--- config.mk ---
export PLATFORM = ihp-sg13g2
export DESIGN_NAME = dcsk_mod
export DESIGN_NICKNAME = d
export VERILOG_FILES = /design/src/rtl/dcsk_pkg.sv /design/src/rtl/dcsk_chaos_lfsr.sv /design/src/rtl/dcsk_mod.sv
export SDC_FILE = /design/constraint.sdc
export NUM_CORES = 1
export LEC_CHECK = 0
export BUFFER_PORTS_ARGS = -buffer_cell sg13g2_buf_2
export CAP_MARGIN = 20
export CORE_UTILIZATION = 59
export DETAILED_ROUTE_END_ITERATION = 10
export GPL_TIMING_DRIVEN = 0
export PLACE_DENSITY = 0.83
export SLEW_MARGIN = 20
export SYNTH_ARGS = -nofsm -noshare
export SYNTH_HDL_FRONTEND = slang
export SYNTH_SLANG_ARGS = --single-unit
--- constraint.sdc ---
create_clock -name Clk -period 3.6 [get_ports Clk]
set_input_delay 0.72 -clock Clk [delete_from_list [all_inputs] [get_ports Clk]]
set_output_delay 0.72 -clock Clk [all_outputs]
set_load 0.02 [all_outputs]
--- src/rtl/dcsk_pkg.sv ---
// dcsk_pkg: shared types, constants and helpers for the DCSK transmitter
package dcsk_pkg;
  localparam int LFSR_W = 16;
  // Feedback taps at bits 0,2,3,5 of a right-shifting register realise x^16+x^14+x^13+x^11+1
  localparam logic [LFSR_W-1:0] LFSR_TAPS = 16'h002D;
  localparam int SF_MAX = 16;
  typedef enum logic [1:0] {IDLE, REF, DATA} state_t;
  function automatic logic [4:0] sf_decode(input logic [1:0] sel);
    return 5'd2 << sel;
  endfunction
endpackage

--- src/rtl/dcsk_chaos_lfsr.sv ---
// dcsk_chaos_lfsr: 16-bit Fibonacci LFSR supplying chaotic reference chips
module dcsk_chaos_lfsr
  import dcsk_pkg::*;
#(
  parameter logic [LFSR_W-1:0] SEED = 16'hACE1
) (
  input  logic Clk,
  input  logic N_Rst,
  input  logic Step,
  output logic Chip
);
  // An all-zero state would lock up, so a zero seed falls back to 1
  localparam logic [LFSR_W-1:0] INIT = (SEED == '0) ? 16'h0001 : SEED;
  logic [LFSR_W-1:0] lfsr;
  // Advance one position per consumed reference chip, feedback into the MSB
  always_ff @(posedge Clk or negedge N_Rst)
    if (!N_Rst) lfsr <= INIT;
    else if (Step) lfsr <= {^(lfsr & LFSR_TAPS), lfsr[LFSR_W-1:1]};
  assign Chip = lfsr[0];
endmodule

--- src/rtl/dcsk_mod.sv ---
// dcsk_mod: DCSK transmitter serialising a data word into reference/data chip pairs
module dcsk_mod
  import dcsk_pkg::*;
#(
  parameter int NUM_BITS = 32,
  parameter logic [LFSR_W-1:0] LFSR_SEED = 16'hACE1
) (
  input  logic                Clk,
  input  logic                N_Rst,
  input  logic [NUM_BITS-1:0] In_Data,
  input  logic                In_Valid,
  output logic                In_Ready,
  input  logic [1:0]          Spread_Factor_Sel,
  input  logic                Tx_Abort,
  output logic                Out_Mod_Data,
  output logic                Out_Chip_Valid,
  output logic                Out_Phase,
  output logic                Frame_Done
);
  state_t              state;
  logic [3:0]          chip_cnt;
  logic [4:0]          bit_cnt;
  logic [4:0]          sf;
  logic [NUM_BITS-1:0] shift_reg;
  logic [SF_MAX-1:0]   del_reg;
  logic                lfsr_chip;
  logic                accept;
  logic                emit;
  logic                e_data;
  logic                e_last;
  logic                chip;
  logic                step;
  logic                frame_end;
  logic [4:0]          e_sf;
  logic [3:0]          e_cnt;

  dcsk_chaos_lfsr #(.SEED(LFSR_SEED)) u_lfsr (
    .Clk  (Clk),
    .N_Rst(N_Rst),
    .Step (step),
    .Chip (lfsr_chip)
  );

  // The state/counters name the chip produced at the next edge; acceptance itself emits reference chip 0
  always_comb begin
    accept    = state == IDLE && In_Ready && In_Valid;
    emit      = accept || (state != IDLE && !Tx_Abort);
    e_sf      = accept ? sf_decode(Spread_Factor_Sel) : sf;
    e_data    = !accept && state == DATA;
    e_cnt     = accept ? 4'd0 : chip_cnt;
    e_last    = e_cnt == 4'(e_sf - 5'd1);
    chip      = e_data ? ~(del_reg[e_cnt] ^ shift_reg[0]) : lfsr_chip;
    step      = emit && !e_data;
    frame_end = e_data && e_last && bit_cnt == 5'(NUM_BITS - 1);
  end

  // Frame sequencer with registered chip outputs; In_Ready stays low through the last chip
  always_ff @(posedge Clk or negedge N_Rst)
    if (!N_Rst) begin
      state          <= IDLE;
      chip_cnt       <= '0;
      bit_cnt        <= '0;
      sf             <= '0;
      shift_reg      <= '0;
      del_reg        <= '0;
      In_Ready       <= 1'b1;
      Out_Mod_Data   <= 1'b0;
      Out_Chip_Valid <= 1'b0;
      Out_Phase      <= 1'b0;
      Frame_Done     <= 1'b0;
    end else begin
      Out_Mod_Data   <= emit && chip;
      Out_Chip_Valid <= emit;
      Out_Phase      <= emit && e_data;
      Frame_Done     <= emit && frame_end;
      In_Ready       <= !emit;
      if (accept) begin
        shift_reg <= In_Data;
        sf        <= e_sf;
        bit_cnt   <= '0;
      end
      if (step) del_reg[e_cnt] <= lfsr_chip;
      if (!emit) begin
        state    <= IDLE;
        chip_cnt <= '0;
      end else if (e_data) begin
        chip_cnt <= e_last ? 4'd0 : chip_cnt + 4'd1;
        if (e_last) begin
          shift_reg <= shift_reg >> 1;
          bit_cnt   <= bit_cnt + 5'd1;
          state     <= frame_end ? IDLE : REF;
        end
      end else begin
        chip_cnt <= e_last ? 4'd0 : e_cnt + 4'd1;
        state    <= e_last ? DATA : REF;
      end
    end
endmodule

# Word level (Yosys, flattened, before mapping)
# Index checks and enable logic that the tools add are counted.
# word_totals
regBits	85
input_bits	38
output_inout_bits	5
# op_classes
add_sub_neg	4
magnitude_cmp	2
eq_ne	4
n_shift	1
muxes	25
bitwise_logic	2
reduce_logical	19
# ops
op	n
$mux 32	4
$mux 5	5
$mux 4	5
$bwmux 16	1
$reduce_xor 16->1	1
$logic_and 1x1->1	11
$add 4x1->4 const B	2
$mux 2	4
$add 5x1->5 const B	1
$eq 5x5->1 const B	1
$lt 4x5->1 const B	1
$shl 2x2->5 const A	1
$bmux 1 s4	1
$demux 1 s4	1
$eq 4x4->1	1
$ge 4x1->1 const B	1
$logic_not 1->1	4
$mux 1	4
$sub 4x1->4 const B	1
$ne 3x2->1 const B	1
$eq 2x2->1 const B	1
$logic_not 2->1	1
$reduce_bool 2->1	1
$logic_or 1x1->1	1
2 further kinds	2

# Longest topological paths before layout
# Gate-level depths: netlist of the first run.
# depth
word_depth	12
ltp_mapped	10
ltp_nobuf	6

# Hierarchy
# Synthesis of the first run repeated with hierarchy kept, for this count alone.
# unflattened
cells_unflattened	338
area_unflattened_um2	7355.6
# by_module_without_submodules
module	instances	cells_per_inst	area_each_um2
dcsk_mod	1	289	6178.0
dcsk_chaos_lfsr	1	49	1177.5

# Worst setup path after synthesis of the first run
# No wires, ideal clock.
# synth_path
path_kind	input port to flip-flop
start	in In_Valid
end	reg shift_reg[0]
setup_time_ps	117
t_arrival_ps	1503
t_required_ps	3483
path_slack_ps	1981
path_stages	7
cell_sequence	nor2b_1 -> and2_1 -> buf_1 -> buf_1 -> nand2_1 -> o21ai_1 -> a21o_1
# synth_via
elab_chain_cells	7
word_cells_on_any_way	12
classes_between	add/sub (1); eq/ne (1); mux (6); reduce/logical (4)
# synth_lines
item	line	source
from (decl)	dcsk_mod.sv:11	input logic In_Valid,
$logic_and 1x1->1 (*)	dcsk_mod.sv:46	accept = state == IDLE && In_Ready && In_Valid;
$mux 5	dcsk_mod.sv:48	e_sf = accept ? sf_decode(Spread_Factor_Sel) : sf;
$sub 4x1->4	dcsk_mod.sv:51	e_last = e_cnt == 4'(e_sf - 5'd1);
$eq 4x4->1	dcsk_mod.sv:51	
$mux 32	dcsk_mod.sv:88	if (e_last) begin
$mux 32	dcsk_mod.sv:86	end else if (e_data) begin
$mux 32 (*)	dcsk_mod.sv:83	if (!emit) begin
to (signal assigned)	dcsk_mod.sv:78	shift_reg <= In_Data;
to (signal assigned)	dcsk_mod.sv:89	shift_reg <= shift_reg >> 1;
to (decl)	dcsk_mod.sv:24	logic [NUM_BITS-1:0] shift_reg;
# Every way passes the cells marked *; elsewhere a longest branch is shown, timed or not.
# A chain may end at the register's enable or synchronous reset.

# Worst setup path after layout of the first run
# layout_path
start	in In_Valid
end	reg shift_reg[26]
# Same word-level chain as after synthesis.

==> results of run 1 <==
-- path summary, 6_finish.rpt --
path                                             startpoint                     endpoint  depth (start not counted)
min in group asynchronous                             N_Rst       del_reg[9]$_DFFE_PN0P_                          2
max in group asynchronous                             N_Rst        chip_cnt[2]$_DFF_PN0_                          4
worst min-delay path            u_lfsr.lfsr[15]$_DFFE_PN1P_  u_lfsr.lfsr[14]$_DFFE_PN0P_                          1
worst max-delay path                               In_Valid      shift_reg[26]$_DFF_PN0_                         10
worst max register to register        chip_cnt[3]$_DFF_PN0_      shift_reg[25]$_DFF_PN0_                         10
worst min register to register  u_lfsr.lfsr[15]$_DFFE_PN1P_  u_lfsr.lfsr[14]$_DFFE_PN0P_                          1
-- kinds of logic (layout without fill, tap and decap cells) --
kind of cell,count (synthesis),in the layout,share of synthesized area
buffers and inverters,66,171,0.0658
multiplexers,25,25,0.0648
XOR/XNOR,9,9,0.0179
AO/OA/AOI/OAI,103,103,0.147
flip-flops,84,84,0.563
AND/OR/NAND/NOR,126,126,0.141
-- power breakdown --
part	total, W	internal (W)	switching, W
clock network	0.000589	0.000345	0.000244
logic	0.000682	0.000327	0.000355
registers	0.00181	0.00171	0.000104
total	0.00308	0.00238	0.000703
-- per-stage QoR --
step / utilization / power (W) / hold WS (ns)
final: 0.690 / 0.00308 / 0.267
after global routing: 0.690 / 0.00323 / 0.288
after CTS: 0.690 / 0.00309 / 0.268
after detailed placement: 0.653 / 0.00250 / 0.258
after global placement: 0.632 / 0.00243 / 0.254
after floorplan: - / 0.00229 / 0.247
-- cells in the mapped netlist (all sizes together), types with 5 or more instances --
library cell	count	area, µm²
a21oi	14	127
nand2	52	377
a21o	36	459
dfrbpq	84	4120
nand2b	8	72.6
inv	42	229
xor2	5	72.6
nand3	9	81.6
nor2	32	232
mux2	24	435
and2	5	45.4
o21ai	49	445
buf	24	252
-- worst reg2reg max path, delay by kind of cell (launching register included) --
family / cells / stage delay (ns)
buffers and inverters: 4 / 0.45
AOI/OAI and AO/OA: 2 / 0.30
DFF: 1 / 0.24
muxes: 1 / 0.19
xor gates and xnor gates: 1 / 0.16
and+or+nand+nor: 2 / 0.15
-- final cells by class --
| cell class | instances | area, µm² |
|---|---|---|
| buffer | 24 | 252 |
| clock buffer | 17 | 392 |
| clock inverter | 12 | 65.3 |
| fill | 556 | 3760 |
| inverter | 42 | 229 |
| multi-input combinational | 263 | 2710 |
| sequential | 84 | 4120 |
| timing repair buffer | 76 | 628 |
-- metal layers --
metal,GRT usage,routed length [µm],up-vias,part of all wire
Metal1,-,-,1635,-
Metal2,0.225,6700,1412,0.55
Metal3,0.121,5190,72,0.42
Metal4,0.000648,333,0,0.027
Metal5,0,0,-,0
-- cell usage in the layout (no fill, tap or decap), types with 3 or more instances in the layout --
cell and instances:
and2_1 5, mux2_1 24, buf_1 50, xor2_1 5, a22oi_1 3, dfrbpq_1 84, nand2_1 52, buf_8 20
buf_2 45, nand2b_1 8, nand3_1 9, nor2_1 32, a21oi_1 14, or2_1 4, o21ai_1 49, a21o_1 35
nor2b_1 4, xnor2_1 4, inv_1 54
==> results_dict.tcl, run 1 <==
set metrics [dict create \
    layout_min_cycle_time_ns 1.76 \
    postRouteAntennaNets 0 \
    clkLatencyLatePin_ns 0.34 \
    root_buffer "buf_4" \
    dieArea_mm2 0.0214 \
    synthCells 413 \
    ys_types 31 \
    leakagePower_nw 290 \
    rows 29 \
    status "finished with violations" \
    ys_seq_elements 84 \
    syn_to_final_growth_pct 14.8 \
    core_area_mm2 0.0122 \
    postPlaceCellArea_mm2 0.00793 \
    drv_cap 0 \
    num_antenna_cells 0 \
    crit_family "buffers and inverters" \
    cpMaxStageDelayCell "nor2b_1" \
    drive_gt1_frac 0.133 \
    cts_tree "built" \
    tightest_slew_ns 0.236 \
    yosys_most_used_dff "dfrbpq_1" \
    slew-limit-headroom 0.906 \
    via_count 3119 \
    critPathLaunchType "input pin" \
    max_stage_delay_ns 0.21 \
    cts_buffer_depth 2 \
    cp.required_ns 3.82 \
    ios 43 \
    drt-initial-drc-count 186 \
    tapCellCount 0 \
    endpoint_kind "flip-flop" \
    dp_slack_ns 1.54 \
    dp_hpwl_um 9380 \
    path_buf_inv 5 \
    drtPass1Iterations 4 \
    syn_nets 451 \
    seq_area_frac_synth 0.563 \
    io_buffers 42 \
    grt_pass1_vias 3271 \
    crit_top_cell "buf_1" \
    path_max_fanout 8 \
    fin_crit_sh 0.490 \
    path_clk_slew_ns 0.03 \
    reg2reg_slack_ns 1.99 \
    syn_area_per_cell_um2 17.7 \
    powerDensity_mw_per_mm2 367 \
    die_h_um 146 \
    nets 546 \
    postCtsSetupBuffers 0 \
    start_util 0.601 \
    clock-skew-final_ns 0.00291 \
    grt_overflow_total 0 \
    setup_tns_ns 0 \
    antenna_found_initial 0 \
    syn-cell-area_mm2 0.00731 \
    setup_ws_ns 1.84 \
    fin_area_mm2 0.00839 \
    rsz0062_at_grt "false" \
    crit_arrival_ns 1.99 \
    cts_resized 0 \
    drv_fanout 1 \
    cts_made_buffers 17 \
    grt_max_degree 17 \
    grtUsageTotal 0.0833 \
    hp-class "reg2reg" \
    drc_errors 0 \
    largest_reg_flops 32 \
    cts_hold_buf 0 \
    grt_first_pass_wirelength_um 20300 \
    worstSetupPathType "in2reg" \
    violations "fanout limit" \
    final_max_slew_viol_count 0 \
    routed_via_density 6.02 \
    ir_worst_vdd_mv 3.59 \
    fmax_mhz 567 \
    crit_chain "buf_2 -> nor2b_1 -> and2_1 -> buf_1 -> buf_1 -> buf_1 -> buf_1 -> nand2_1 -> o21ai_1 -> a21o_1" \
    hold_violations 0 \
    yosysWarnings 1 \
    wirelength_um 12200 \
    cts_sinks 84 \
    place_congestion 0.509 \
    die_w_um 146 \
    setup_viol 0 \
    wl_per_cell_um 23.6 \
    dp_cells 489 \
    layoutNonFillerInstCount 518 \
    h-tree-depth 4 \
]
No activity file was read; power rests on OpenSTA's default activity.
==> run 2, diff against run 1 <==
Settings changed: ABC_AREA set to 1, CORE_UTILIZATION 59 to 58, PLACE_DENSITY 0.83 to 0.82.
Clock period 3.6 ns to 1.66 ns, I/O delays scaled along.
==> results_dict.tcl, run 2 <==
set metrics [dict create \
    internal_power_w 0.00515 \
    wl_metal4_um 639 \
    start_util 0.604 \
    netlist.area_leader.share 0.588 \
    violations "fanout limit, setup timing" \
    wl_per_cell_um 24.6 \
    tightest_slew_ns 0.313 \
    leakagePower_nw 247 \
    cpMaxStageDelayCell "dfrbpq_2" \
    critPathLaunchType "flip-flop" \
    synthTopCellsByCount "112 x nand2_1, 84 x dfrbpq_1, 45 x nand3_1" \
    fin_crit_sh 1.02 \
    h-tree-depth 4 \
    setup_viol 24 \
    wirelength_um 13700 \
    via_count 3488 \
    root_buffer "buf_4" \
    power_frac_seq 0.584 \
    critical_path_cell_count 15 \
    powerDensity_mw_per_mm2 792 \
    routed_via_density 6.26 \
    die_h_um 145 \
    crit_arrival_ns 1.90 \
    num_antenna_cells 0 \
    rsz0062_at_grt "true" \
    path_clk_slew_ns 0.04 \
    final_max_slew_viol_count 0 \
    grt_first_pass_wirelength_um 21900 \
    wl_metal3_um 5660 \
    dieArea_mm2 0.0210 \
    dp_hpwl_um 9470 \
    core_area_mm2 0.0116 \
    clock-skew-final_ns 0.00455 \
    grtUsageTotal 0.0908 \
    ios 43 \
    drive_gt1_frac 0.196 \
    dp_cells 498 \
    drtPass1Iterations 4 \
    hold_depth 2 \
    p_sw_frac 0.247 \
    syn-cell-area_mm2 0.00700 \
    reg2regPathDepth 15 \
    grt_pass1_vias 3498 \
    place_congestion 0.501 \
    wl_metal2_um 7400 \
    path_buf_inv 5 \
    postPlaceCellArea_mm2 0.00763 \
    cts_sinks 84 \
    ys_types 26 \
    syn_nets 460 \
    seq_area_frac_synth 0.588 \
    cts_made_buffers 17 \
    use_metal4 0.00131 \
    grt_overflow_total 0 \
    final_common_cell "nand2_1" \
    crit_family "simple AND/OR/NAND/NOR gates" \
    nets 585 \
    cts_buffer_depth 2 \
    rows 28 \
    yosys_most_used_dff "dfrbpq_1" \
    hp-class "in2reg" \
    syn_to_final_growth_pct 23.4 \
    worstSetupPathType "reg2reg" \
    synthTopCellsByArea "dfrbpq_1 59%, nand2_1 12%, nand3_1 5.8%" \
    synthCells 422 \
    largest_reg_flops 32 \
    fin_area_mm2 0.00864 \
    grt_use_metal2 0.240 \
    clockPowerShare 0.187 \
    drc_errors 0 \
    crit_chain "nor2_2 -> buf_1 -> nand3_1 -> nand3_1 -> nand2_1 -> nand2_1 -> nor2b_1 -> nand2_2 -> nor3_2 -> buf_8 -> inv_8 -> buf_8 -> buf_16 -> nand3_1 -> nand2_1" \
    path_max_fanout 8 \
    setup_ws_ns -0.0264 \
    cts_hold_buf 0 \
    cts_tree "built" \
    fin_util 0.746 \
    clkLatencyLatePin_ns 0.34 \
    slew-limit-headroom 0.875 \
    fmax_mhz 593 \
    layoutNonFillerInstCount 557 \
    p_switching_w 0.00169 \
    endpoint_kind "flip-flop" \
    dp_slack_ns -0.778 \
    grt_util_metal3 0.135 \
    die_w_um 145 \
    drv_cap 0 \
    final_cell_mix "103 x nand2_1, 83 x dfrbpq_1, 61 x buf_1, 50 x buf_2, 45 x nand3_1" \
    antenna_found_initial 0 \
    ys_seq_elements 84 \
    reg2reg_slack_ns -0.03 \
    postRouteAntennaNets 0 \
    syn_area_per_cell_um2 16.6 \
    drt-initial-drc-count 301 \
    max_stage_delay_ns 0.19 \
    io_buffers 42 \
    cp.required_ns 1.87 \
    top_usage_layer "Metal2" \
    pwr-share-comb 0.229 \
    status "finished with violations" \
    setup_tns_ns -0.266 \
    yosys.area.top_type "dfrbpq_1" \
    layout_min_cycle_time_ns 1.69 \
    ir_worst_vdd_mv 8.29 \
    yosys.cell_count.top_type "nand2_1" \
    tapCellCount 0 \
    yosysWarnings 1 \
    hold_violations 0 \
    drv_fanout 1 \
    grt_max_degree 17 \
]
## run 2: changes by cell type after synthesis, moves of 5 or more
| cell | previous run | this run |
|---|---|---|
| mux2_1 | 24 | 3 |
| nand2_1 | 52 | 112 |
| nand2b_1 | 8 | 3 |
| a21o_1 | 35 | 1 |
| a22oi_1 | 3 | 36 |
| o21ai_1 | 49 | 35 |
| nor2_1 | 32 | 24 |
| nand3_1 | 9 | 45 |
| inv_1 | 42 | 26 |
## run 2: logic make-up (layout without fill, tap and decap cells)
logic type,count (synthesis),after routing,share of synthesized area
muxes,3,3,0.00778
buffers and inverters,47,182,0.0513
xor gates and xnor gates,3,3,0.00622
DFF,84,84,0.588
AOI/OAI and AO/OA,84,84,0.119
and+or+nand+nor,201,201,0.228
## run 2: metrics by stage
stage,total power (W),hold slack [ns]
after floorplan,0.00487,0.258
after global placement,0.00520,0.266
after detailed placement,0.00535,0.274
after CTS,0.00677,0.143
after global routing,0.00720,0.141
final,0.00684,0.171
## run 2: layout make-up
type,instances,area (µm²)
Multi-Input combinational cell,291,2600
Clock inverter,12,65.3
Clock buffer,17,392
Timing Repair Buffer,107,1090
Inverter,28,169
Buffer,18,207
Fill cell,486,2940
Sequential cell,84,4120
## run 2: timing repair
action,CTS,global route
setup buffers,25,11
hold endpoints to repair,0,0
gates resized for setup,24,32
pin swaps,11,14
endpoints found under the setup margin,72,69
## run 2: worst paths after layout
path | startpoint | end
worst min-delay path | Tx_Abort | Out_Phase$_DFF_PN0_
worst max-delay path | state[0]$_DFFE_PN0P_ | shift_reg[27]$_DFF_PN0_
min in group asynchronous | N_Rst | shift_reg[9]$_DFF_PN0_
worst max register to register | state[0]$_DFFE_PN0P_ | shift_reg[27]$_DFF_PN0_
max in group asynchronous | N_Rst | Out_Mod_Data$_DFF_PN0_
worst min register to register | u_lfsr.lfsr[1]$_DFFE_PN0P_ | u_lfsr.lfsr[0]$_DFFE_PN1P_
## run 2: worst reg2reg max path: cells and delay by family, from the launching register on
family,cells,stage delay [ns]
flip-flops,1,0.19
buffers and inverters,5,0.43
AND/OR/NAND/NOR,10,0.95
## run 2: power by group through the flow
stage | Combinational [W] | Clock, W | Sequential, W
3_3_place_gp | 0.00121 | 0 | 0.00399
6_report | 0.00156 | 0.00128 | 0.00400
3_5_place_dp | 0.00134 | 0 | 0.00401
5_1_grt | 0.00176 | 0.00140 | 0.00405
4_1_cts | 0.00149 | 0.00129 | 0.00399
2_1_floorplan | 0.000922 | 0 | 0.00395
## run 2: metal layers
metal / part of all wire / vias to the layer above
Metal5: 0.00044 / -
Metal4: 0.047 / 2
Metal3: 0.41 / 123
Metal2: 0.54 / 1607
Metal1: - / 1756
==> run 3, diff against run 2 <==
Settings changed: SETUP_SLACK_MARGIN set to 0.3.
==> results_dict.tcl, run 3 (same netlist as run 2, synthesis figures left out) <==
set metrics [dict create \
    setup_viol 1 \
    violations "fanout limit, setup timing" \
    dp_slack_ns -0.824 \
    grtUsageTotal 0.0884 \
    drv_fanout 1 \
    wirelength_um 14400 \
    power_frac_seq 0.552 \
    hold_violations 0 \
    core_area_mm2 0.0116 \
    drtPass1Iterations 4 \
    pwr-share-comb 0.271 \
    drt-initial-drc-count 293 \
    grt_max_degree 17 \
    wl_per_cell_um 25.9 \
    fin_crit_sh 1.01 \
    ios 43 \
    nets 584 \
    final_common_cell "dfrbpq_1" \
    drive_gt1_frac 0.275 \
    slew-limit-headroom 0.873 \
    min_from "In_Data[31]" \
    cts_made_buffers 17 \
    start_util 0.604 \
    p_sw_frac 0.250 \
    path_clk_slew_ns 0.03 \
    leakagePower_nw 237 \
    endpoint_kind "flip-flop" \
    dp_hpwl_um 9370 \
    hold_depth 3 \
    routed_via_density 6.32 \
    path_buf_inv 5 \
    p_switching_w 0.00181 \
    hp-class "in2reg" \
    clkLatencyLatePin_ns 0.34 \
    final_cell_mix "83 x dfrbpq_1, 82 x nand2_1, 50 x buf_1, 49 x buf_2, 45 x nand3_1" \
    internal_power_w 0.00545 \
    reg2reg_to "shift_reg[26]$_DFF_PN0_" \
    critical_path_cell_count 16 \
    crit_family "simple AND/OR/NAND/NOR gates" \
    critPathLaunchType "flip-flop" \
    layout_min_cycle_time_ns 1.68 \
    path_max_fanout 8 \
    num_antenna_cells 0 \
    grt_first_pass_wirelength_um 21300 \
    die_h_um 145 \
    cp.required_ns 1.87 \
    cts_tree "built" \
    clock-skew-final_ns 0.00461 \
    crit_chain "nor2_2 -> nand2_2 -> nand2_2 -> nand3_1 -> nand3_1 -> nand2_1 -> nor2b_2 -> nand2_2 -> nor3_2 -> buf_8 -> buf_16 -> inv_16 -> buf_16 -> buf_16 -> nand3_1 -> nand2_1" \
    worstSetupPathType "reg2reg" \
    reg2regPathDepth 16 \
    cts_buffer_depth 2 \
    dp_cells 499 \
    ir_worst_vdd_mv 10.2 \
    rr_startpoint "state[0]$_DFFE_PN0P_" \
    layoutNonFillerInstCount 556 \
    crit_end "shift_reg[26]$_DFF_PN0_" \
    syn_to_final_growth_pct 30.8 \
    cts_hold_buf 0 \
    cpMaxStageDelayCell "dfrbpq_2" \
    max_stage_delay_ns 0.19 \
    clockPowerShare 0.176 \
    via_count 3516 \
    dieArea_mm2 0.0210 \
    largest_reg_flops 32 \
    place_congestion 0.512 \
    status "finished with violations" \
    antenna_found_initial 0 \
    grt_overflow_total 0 \
    die_w_um 145 \
    drv_cap 0 \
    setup_ws_ns -0.0197 \
    fmax_mhz 595 \
    postRouteAntennaNets 0 \
    powerDensity_mw_per_mm2 793 \
    tightest_slew_ns 0.318 \
    cts_sinks 84 \
    root_buffer "buf_4" \
    crit_start "state[0]$_DFFE_PN0P_" \
    final_max_slew_viol_count 0 \
    drc_errors 0 \
    reg2reg_slack_ns -0.02 \
    tapCellCount 0 \
    h-tree-depth 4 \
    crit_arrival_ns 1.89 \
    grt_pass1_vias 3455 \
    rsz0062_at_grt "true" \
    rows 28 \
    io_buffers 42 \
]
-- run 3: cell count changes in the layout (fill, tap and decap cells not counted), moves of 2 or more --
cell     change
nor2_1       -7
nand2_1     -21
nor2_2       +7
buf_4        -2
buf_1       -11
buf_8        +5
nor2b_1      -2
inv_4        +2
buf_16       +8
nand2_2     +21
nor2b_2      +2
inv_1        -2
-- run 3: area by class of cell --
type                            count  area, µm²
Inverter                           28        207
Timing Repair Buffer              105       1230
Fill cell                         412       2420
Sequential cell                    84       4120
Multi-Input combinational cell    291       2720
Clock inverter                     12       65.3
Clock buffer                       17        392
Buffer                             19        426
-- run 3: power by group through the flow --
| stage | sequential (W) | clock, W | combinational, W |
|---|---|---|---|
| 6_report | 0.00401 | 0.00128 | 0.00197 |
| 5_1_grt | 0.00406 | 0.00138 | 0.00215 |
| 4_1_cts | 0.00399 | 0.00128 | 0.00140 |
| 3_5_place_dp | 0.00402 | 0 | 0.00134 |
| 3_3_place_gp | 0.00400 | 0 | 0.00122 |
| 2_1_floorplan | 0.00395 | 0 | 0.000933 |
-- run 3: metrics by stage --
stage          hold slack (ns)  setup TNS [ns]  total power, W   util  area [µm²]
2_1_floorplan            0.258               0         0.00488      -        7110
3_3_place_gp             0.266          -11.63         0.00521  0.647        7490
3_5_place_dp             0.270          -32.93         0.00535  0.669        7750
4_1_cts                  0.160               0         0.00667  0.742        8600
5_1_grt                  0.152           -2.97         0.00759  0.791        9160
6_report                 0.174         -0.0197         0.00727  0.791        9160
-- run 3: routing by layer --
| layer | global-route usage | routed length [µm] | up-vias |
|---|---|---|---|
| Metal5 | 0 | 0 | - |
| Metal2 | 0.229 | 7420 | 1615 |
| Metal1 | - | - | 1755 |
| Metal3 | 0.135 | 6060 | 146 |
| Metal4 | 0.00153 | 895 | 0 |
-- run 3: what timing repair did --
action / CTS / global route
pin swaps: 16 / 27
setup endpoints to repair: 77 / 77
resized for setup: 41 / 70
setup buffers: 11 / 17
-- run 3: worst register-to-register path: stages (launching register included) --
cell and delay, ns:
dfrbpq_2 0.19, nor2_2 0.09, nand2_2 0.11, nand2_2 0.05, nand3_1 0.19, nand3_1 0.09
nand2_1 0.08, nor2b_2 0.07, nand2_2 0.09, nor3_2 0.11, buf_8 0.11, buf_16 0.08
inv_16 0.03, buf_16 0.07, buf_16 0.07, nand3_1 0.05, nand2_1 0.08
-- run 3: worst min-delay path by stage --
stage	to
after CTS	shift_reg[31]$_DFF_PN0_
final	shift_reg[31]$_DFF_PN0_
after global routing	shift_reg[31]$_DFF_PN0_
after floorplan	u_lfsr.lfsr[9]$_DFFE_PN0P_
after detailed placement	u_lfsr.lfsr[7]$_DFFE_PN1P_
after global placement	u_lfsr.lfsr[11]$_DFFE_PN1P_
